File: config.mk
export PLATFORM = ihp-sg13g2
export DESIGN_NAME = mem_access_ctrl
export DESIGN_NICKNAME = d
export VERILOG_FILES = /design/src/rtl/mem_access_ctrl.sv
export SDC_FILE = /design/constraint.sdc
export NUM_CORES = 1
export LEC_CHECK = 0
export BUFFER_PORTS_ARGS = -buffer_cell sg13g2_buf_2
export CAP_MARGIN = 40
export CORE_ASPECT_RATIO = 1.5
export CORE_UTILIZATION = 40
export DETAILED_ROUTE_END_ITERATION = 8
export PLACE_DENSITY = 0.6
export SLEW_MARGIN = 20
export SYNTH_ARGS = -nofsm -noshare
export SYNTH_HDL_FRONTEND = slang
export SYNTH_SLANG_ARGS = --single-unit
File: constraint.sdc
create_clock -name clk -period 6.49 [get_ports clk]
set_clock_uncertainty 0.15 [all_clocks]
set_input_delay 0.649 -clock clk [delete_from_list [all_inputs] [get_ports clk]]
set_output_delay 0.649 -clock clk [all_outputs]
set_load 0.1 [all_outputs]
File: src/rtl/mem_access_ctrl.sv
// Memory-access controller: validates one load/store, runs the MOV/MOC handshake with the
// asynchronous RAM, splits doublewords into two word accesses and extends byte/half loads.
module mem_access_ctrl #(
    parameter int MEM_BYTES = 512,
    parameter int TIMEOUT   = 64
) (
    input  logic        clk,
    input  logic        reset,
    input  logic        req,
    input  logic        rw,
    input  logic [1:0]  size,
    input  logic        sign_ext,
    input  logic [31:0] addr,
    input  logic [63:0] wdata,
    output logic        busy,
    output logic        done,
    output logic        err,
    output logic [1:0]  err_code,
    output logic [63:0] rdata,
    output logic        mem_mov,
    output logic        mem_rw,
    output logic [31:0] mem_addr,
    output logic [31:0] mem_din,
    output logic [1:0]  mem_type,
    input  logic        mem_moc,
    input  logic [31:0] mem_dout
);

    // state   | meaning
    // IDLE    | waiting for req; request fields and check result captured here
    // SETUP   | RAM address/data/type stable, MOV low; a failed check exits to DONE
    // REQ     | MOV high, waiting for synchronized MOC to rise
    // RELEASE | MOV low, waiting for synchronized MOC to fall
    // DONE    | one-cycle done pulse
    typedef enum logic [2:0] {IDLE, SETUP, REQ, RELEASE, DONE} state_t;

    localparam int CW = (TIMEOUT > 2) ? $clog2(TIMEOUT) : 1;
    localparam logic [CW-1:0] CNT_LOAD = CW'(TIMEOUT - 1);

    state_t        state_q, state_d;
    logic          rw_q, sext_q, second_q, second_d;
    logic [1:0]    size_q, chk_q, chk;
    logic [31:0]   addr_q, wlo_q;
    logic [CW-1:0] cnt_q, cnt_d;
    logic          moc_meta, moc_s;
    logic [63:0]   rd_buf_q, rd_buf_d;
    logic [3:0]    nbytes;
    logic [32:0]   end_addr;

    logic          busy_d, done_d, err_d, mem_mov_d, mem_rw_d;
    logic [1:0]    err_code_d, mem_type_d;
    logic [63:0]   rdata_d;
    logic [31:0]   mem_addr_d, mem_din_d;

    function automatic logic [31:0] extend(input logic [1:0] sz, input logic sx,
                                           input logic [31:0] d);
        logic [31:0] r;
        case (sz)
            2'b00:   r = sx ? {{24{d[7]}}, d[7:0]}   : {24'b0, d[7:0]};
            2'b01:   r = sx ? {{16{d[15]}}, d[15:0]} : {16'b0, d[15:0]};
            default: r = d;
        endcase
        return r;
    endfunction

    // Alignment outranks range so a misaligned access near the top reports 01.
    always_comb begin
        case (size)
            2'b00:   nbytes = 4'd1;
            2'b01:   nbytes = 4'd2;
            2'b10:   nbytes = 4'd4;
            default: nbytes = 4'd8;
        endcase
        end_addr = {1'b0, addr} + {29'b0, nbytes};
        chk = 2'b00;
        if ((size == 2'b01 && addr[0]) ||
            (size == 2'b10 && addr[1:0] != 2'b00) ||
            (size == 2'b11 && addr[2:0] != 3'b000))
            chk = 2'b01;
        else if (end_addr > 33'(MEM_BYTES))
            chk = 2'b10;
    end

    always_comb begin
        state_d    = state_q;
        second_d   = second_q;
        cnt_d      = cnt_q;
        rd_buf_d   = rd_buf_q;
        done_d     = 1'b0;
        err_d      = 1'b0;
        err_code_d = 2'b00;
        rdata_d    = rdata;
        mem_mov_d  = mem_mov;
        mem_rw_d   = mem_rw;
        mem_addr_d = mem_addr;
        mem_din_d  = mem_din;
        mem_type_d = mem_type;
        case (state_q)
            IDLE: begin
                if (req) begin
                    state_d  = SETUP;
                    second_d = 1'b0;
                    if (chk == 2'b00) begin
                        mem_addr_d = addr;
                        mem_rw_d   = rw;
                        mem_type_d = (size == 2'b11) ? 2'b10 : size;
                        mem_din_d  = (size == 2'b11) ? wdata[63:32] : wdata[31:0];
                    end
                end
            end
            SETUP: begin
                if (chk_q != 2'b00) begin
                    state_d    = DONE;
                    done_d     = 1'b1;
                    err_d      = 1'b1;
                    err_code_d = chk_q;
                end else begin
                    state_d   = REQ;
                    mem_mov_d = 1'b1;
                    cnt_d     = CNT_LOAD;
                end
            end
            REQ: begin
                if (moc_s) begin
                    state_d   = RELEASE;
                    mem_mov_d = 1'b0;
                    cnt_d     = CNT_LOAD;
                    if (rw_q) begin
                        if (size_q != 2'b11)
                            rd_buf_d = {32'b0, extend(size_q, sext_q, mem_dout)};
                        else if (second_q)
                            rd_buf_d[31:0] = mem_dout;
                        else
                            rd_buf_d[63:32] = mem_dout;
                    end
                end else if (cnt_q == '0) begin
                    state_d    = DONE;
                    mem_mov_d  = 1'b0;
                    done_d     = 1'b1;
                    err_d      = 1'b1;
                    err_code_d = 2'b11;
                end else begin
                    cnt_d = cnt_q - CW'(1);
                end
            end
            RELEASE: begin
                if (!moc_s) begin
                    if (size_q == 2'b11 && !second_q) begin
                        state_d    = SETUP;
                        second_d   = 1'b1;
                        mem_addr_d = addr_q + 32'd4;
                        mem_din_d  = wlo_q;
                    end else begin
                        state_d = DONE;
                        done_d  = 1'b1;
                        if (rw_q)
                            rdata_d = rd_buf_q;
                    end
                end else if (cnt_q == '0) begin
                    state_d    = DONE;
                    done_d     = 1'b1;
                    err_d      = 1'b1;
                    err_code_d = 2'b11;
                end else begin
                    cnt_d = cnt_q - CW'(1);
                end
            end
            DONE:    state_d = IDLE;
            default: state_d = IDLE;
        endcase
        busy_d = (state_d != IDLE);
    end

    always_ff @(posedge clk or posedge reset) begin
        if (reset) begin
            state_q  <= IDLE;
            second_q <= 1'b0;
            cnt_q    <= '0;
            rd_buf_q <= '0;
            moc_meta <= 1'b0;
            moc_s    <= 1'b0;
            rw_q     <= 1'b1;
            sext_q   <= 1'b0;
            size_q   <= 2'b00;
            chk_q    <= 2'b00;
            addr_q   <= '0;
            wlo_q    <= '0;
            busy     <= 1'b0;
            done     <= 1'b0;
            err      <= 1'b0;
            err_code <= 2'b00;
            rdata    <= '0;
            mem_mov  <= 1'b0;
            mem_rw   <= 1'b1;
            mem_addr <= '0;
            mem_din  <= '0;
            mem_type <= 2'b00;
        end else begin
            state_q  <= state_d;
            second_q <= second_d;
            cnt_q    <= cnt_d;
            rd_buf_q <= rd_buf_d;
            moc_meta <= mem_moc;
            moc_s    <= moc_meta;
            if (state_q == IDLE && req) begin
                rw_q   <= rw;
                sext_q <= sign_ext;
                size_q <= size;
                chk_q  <= chk;
                addr_q <= addr;
                wlo_q  <= wdata[31:0];
            end
            busy     <= busy_d;
            done     <= done_d;
            err      <= err_d;
            err_code <= err_code_d;
            rdata    <= rdata_d;
            mem_mov  <= mem_mov_d;
            mem_rw   <= mem_rw_d;
            mem_addr <= mem_addr_d;
            mem_din  <= mem_din_d;
            mem_type <= mem_type_d;
        end
    end

endmodule
Word-level counts from Yosys, hierarchy flattened

Index checks and enable logic that the tools add are counted.

$add $sub $neg: 3
$lt $le $gt $ge: 1
Equal/unequal tests: 17
Mux-type cells: 54
Bitwise operators: 2
Reductions and logical operators: 29

Operators with widths:

| kind                    | count |
|---|---|
| $mux W32                | 13 |
| $pmux W32 S2            | 3 |
| $mux W64                | 1 |
| $add A32 B4 Y33         | 1 |
| $gt A33 B10 Y1 const B  | 1 |
| $add A32 B3 Y32 const B | 1 |
| $mux W6                 | 4 |
| $mux W3                 | 6 |
| $pmux W6 S3             | 1 |
| $reduce_and A4 Y1       | 4 |
| $mux W2                 | 7 |
| $ne A2 B2 Y1 const B    | 7 |
| $mux W1                 | 12 |
| $pmux W3 S4             | 1 |
| $pmux W4 S3             | 1 |
| $reduce_bool A2 Y1      | 5 |
| $reduce_and A3 Y1       | 3 |
| $reduce_bool A3 Y1      | 3 |
| $eq A2 B2 Y1 const B    | 3 |
| $eq A3 B2 Y1 const B    | 2 |
| $logic_not A2 Y1        | 3 |
| $logic_not A6 Y1        | 1 |
| $pmux W1 S3             | 2 |
| $pmux W2 S3             | 1 |
| other kinds (12)        | 20 |

Bits in registers: 283
Bits of input ports: 136
Output and inout port bits: 137
Word-level logic and storage cells: 129

Logic depth before layout (Yosys ltp)

Word-level depth: 10
Gate-level depth with buffers: 12
Mapped depth without buffers: 7

Least setup slack after synthesis

Ideal clock, no wire load.

Kind: input-to-reg
From: in size[1]
To: reg mem_addr[0]
Arrival time: 1,764 ps
Required time: 6,214 ps
Slack: 4,450 ps
Stages: 10
Path buffers: 3
Cells stage by stage: buf_2 > a21oi_1 > nor3_2 > and4_1 > a221oi_1 > nor3_1 > a21o_2 > buf_16 > buf_16 > mux2_1

Word-level cells in the longest chain between the ends: 9
Elaborated cells between the ends (all ways): 17

Ends and longest elaborated chain:

| element                              | RTL line | RTL |
|---|---|---|
| start: declaration                   | 11       | `input logic [1:0] size,` |
| $eq A2 B2 Y1 (tied with other cells) | 68, 77   |  |
| $pmux W4 S3                          | 68       | `case (size)` |
| $add A32 B4 Y33                      | 74       | `end_addr = {1'b0, addr} + {29'b0, nbytes};` |
| $gt A33 B10 Y1                       | 80       | `else if (end_addr > 33'(MEM_BYTES))` |
| $mux W2                              | 80       |  |
| $mux W2 *                            | 76       | `if ((size == 2'b01 && addr[0]) \|\|` |
| $logic_not A2 Y1 *                   | 103      | `if (chk == 2'b00) begin` |
| $ne A2 B2 Y1 (no line) *             | --       |  |
| $reduce_and A5 Y1 (no line) *        | --       |  |
| end signal: assignment               | 220      | `mem_addr <= mem_addr_d;` |
| end: declaration                     | 22       | `output logic [31:0] mem_addr,` |

Every way passes the cells marked *; elsewhere a longest branch is shown, timed or not.
A chain may end at the register's enable or synchronous reset.

Worst setup path in the final report

From: reg state_q[1]
To: reg rdata[4]

Word-level cells in the longest chain between the ends: 2

Ends and longest elaborated chain:

| element                     | RTL line | RTL |
|---|---|---|
| start: declaration          | 40       | `state_t state_q, state_d;` |
| start signal: assignment    | 199      | `state_q <= state_d;` |
| $eq A3 B2 Y1                | 98       | `case (state_q)` |
| $reduce_and A4 Y1 (no line) | --       |  |
| end signal: assignment      | 217      | `rdata <= rdata_d;` |
| end: declaration            | 19       | `output logic [63:0] rdata,` |

Every way passes these cells.

==> flow_summary_export.csv <==
group,metric,value,unit
final_layout,diodes,0,
worst_setup_path,startpoint_type,"flop",
routing,vias_per_cell,6.03,
grt,gr-total-overflow,0,
worst_setup_path,cp.required,6.49,ns
sta,period_needed,2.81,ns
cts,worstSkewPairLatency,0.27,ns
cts,cts_tree,"done",
yosys,yosysTopAreaCell,"dfrbpq_1",
floorplanning,tap_cells,0,
yosys,synth_top_area_share,57.9,%
cts,clk_pin_slew,0.03,ns
place,dpl_cell_area,0.0260,sq mm
worst_setup_path,cp_common_cell,"buf_1",
sta,tightest_slew,0.358,ns
yosys,ys_ff_latch,282,
worst_setup_path,r2r-start,"state_q[1]",
worst_setup_path,crit_fanout,8,
final_layout,layout_commonest_cell,"dfrbpq_1",
grt,grt_pass1_vias,9666,
floorplanning,start_util,40.7,%
cts,postCtsSetupRepairBufs,0,
cts,cts_buffers,45,
yosys,ys_warn_count,1,
grt,grt_pass1_wl,69.4,mm
grt,grt_usage,7.71,%
place,io_buffers,272,
floorplanning,die_width,234,um
sta,hold_viol_final,0,
routing,dr.pass1.iters,4,
yosys,syn-num-nets,1202,
grt,grt_max_degree,9,
sta,maxSlewHeadroom,85.7,%
final_layout,nets,1563,
worst_setup_path,end_kind,"flop",
final_layout,area_delta_synth_final,18.7,%
yosys,synth_area_leaders,"dfrbpq_1 58%, mux2_1 20%, o21ai_1 2.7%",
job,maxCapViolCount,0,
power_and_ir_drop,peakVddDrop,4630,uV
floorplanning,dieHeight,334,um
worst_setup_path,cp_cell_sequence,"nor2b_1, nand2_1, nor3_1, nor2b_1, buf_1, buf_1, buf_1, buf_1, mux2_1",
place,dpl.hpwl,36.6,mm
power_and_ir_drop,p_per_area,260,mW/mm^2
cts,clock_sinks,282,
place,dpl.cell_count,1380,
sta,max_freq,356,MHz
yosys,synth_cell_types,36,
yosys,syn_inst,1066,
worst_setup_path,cp_slowest_cell,"nor2b_1",
worst_setup_path,worstSetupPathType,"reg -> reg",
cts,clock_path_buffers,3,
yosys,seq_area_frac_synth,57.9,%
routing,drt_iter0_markers,360,
place,gp_congestion,0.558,
floorplanning,core_area,0.0586,sq mm
grt,antenna_found_initial,0,
yosys,synthFlopType,"dfrbpq_1",
yosys,syn_area,0.0238,sq mm
final_layout,final-instance-count-excl-fill,1430,
routing,ant_nets,0,
min_path,hold_path.class,"reg -> reg",
cts,cts_resized,0,
sta,timing.final.crit_share,43.3,%
floorplanning,pin_count,273,
sta,finalSetupViolCount,0,
sta,drv_fanout,0,
sta,grt_setup_unrepaired,"no",
cts,postCtsHoldBufs,0,
floorplanning,std_cell_rows,78,
routing,wl_per_cell,32.1,um
min_path,hold_end,"moc_s",
power_and_ir_drop,cellLeakagePower,2100,nW
final_layout,layout_common_cells,"282 x dfrbpq_1, 272 x buf_2, 266 x mux2_1, 122 x buf_1, 86 x nand2_1",
worst_setup_path,r2r_end,"rdata[4]",
min_path,hold_path.startpoint,"moc_meta",
worst_setup_path,max_stage_delay,0.35,ns
floorplanning,die-area,0.0783,sq mm
final_layout,n_fill_cell,3265,
worst_setup_path,cp.arrival,2.81,ns
routing,drc,0,
sta,final_max_slew_viol_count,0,
run_status,status,"finished clean",
routing,drt_wl_total,45.9,mm
routing,vias,8618,
cts,clockRootBuffer,"buf_16",
sta,fin_tns_setup,0,ns
final_layout,fin_area,0.0283,sq mm
final_layout,drive_gt1_share,23.1,%
min_path,holdPathStages,0,
cts,htreeDepth,3,
worst_setup_path,rrSetupSlack,3.68,ns
worst_setup_path,r2r_cells,9,
yosys,synth.avg_cell_area,22.4,sq um
synth_stat cells (all sizes together) (2+ instances only):
cell type  number
a21o           11
a21oi          51
a22oi          17
and2            8
and3            3
and4            9
buf            80
dfrbpq        282
inv            38
mux2          267
nand2          86
nand2b          7
nand3          22
nand3b          2
nand4          15
nor2           34
nor2b           9
nor3           10
nor4           10
o21ai          70
or2             2
xnor2          14
xor2           16
metrics by stage:
stage          hold WS, ns  power [W]  util [%]  setup slack (ns)
4_1_cts             0.0403    0.00742      48.3              3.67
5_1_grt             0.0461    0.00764      48.3              3.43
2_1_floorplan       0.0336    0.00534         -             0.724
6_report            0.0379    0.00736      48.3              3.68
3_3_place_gp        0.0343    0.00574      44.4              3.46
3_5_place_dp        0.0361    0.00576      44.4              3.41
cell families after synthesis:
logic type / Yosys count / share of synthesized area (%)
flip-flops: 282 / 57.9
AO/OA/AOI/OAI: 150 / 6.03
AND/OR/NAND/NOR: 219 / 8.10
multiplexers: 267 / 20.3
XOR/XNOR: 30 / 1.83
buffers and inverters: 118 / 5.78
report_power, final:
| part | internal (W) | switching (W) |
|---|---|---|
| registers | 0.00333 | 0.000286 |
| clock network | 0.00112 | 0.000525 |
| logic | 0.000643 | 0.00145 |
flip-flops by register name (all words and copies together), names as in the netlist:
| name | cells |
|---|---|
| rd_buf_q | 64 |
| rdata | 64 |
| addr_q | 32 |
| mem_addr | 32 |
| mem_din | 32 |
| wlo_q | 32 |
| cnt_q | 6 |
| chk_q | 2 |
| err_code | 2 |
| mem_type | 2 |
| size_q | 2 |
| state_q | 2 |
| busy | 1 |
| done | 1 |
| err | 1 |
| mem_mov | 1 |
| mem_rw | 1 |
| moc_meta | 1 |
| moc_s | 1 |
| rw_q | 1 |
| second_q | 1 |
| sext_q | 1 |
final cells by class:
| type | count | area (sq um) | area share [%] |
|---|---|---|---|
| clock buffer | 50 | 2270 | 8.02 |
| inverter | 38 | 207 | 0.731 |
| multi-input combinational | 666 | 8650 | 30.6 |
| sequential | 282 | 13800 | 48.8 |
| timing repair buffer | 394 | 3350 | 11.9 |
critical path, delay by kind of cell (launching register included):
kind	cells	cell delay, ns
AND/OR/NAND/NOR	4	1.07
buffers and inverters	4	0.99
flip-flops	1	0.25
multiplexers	1	0.21
worst max path at each step:
stage / end / start
after CTS: rdata[41] / state_q[1]
after floorplan: addr_q[0] / reset
after detailed placement: mem_din[12] / size[0]
after global routing: rdata[4] / state_q[1]
final: rdata[4] / state_q[1]
after global placement: mem_din[1] / size[1]
per-layer routing:
layer	track usage (%)	wire length, um
Metal2	18.1	23600
Metal3	13.2	22000
Metal4	0	278
Metal5	0	0
No activity file was read; power rests on OpenSTA's default activity.
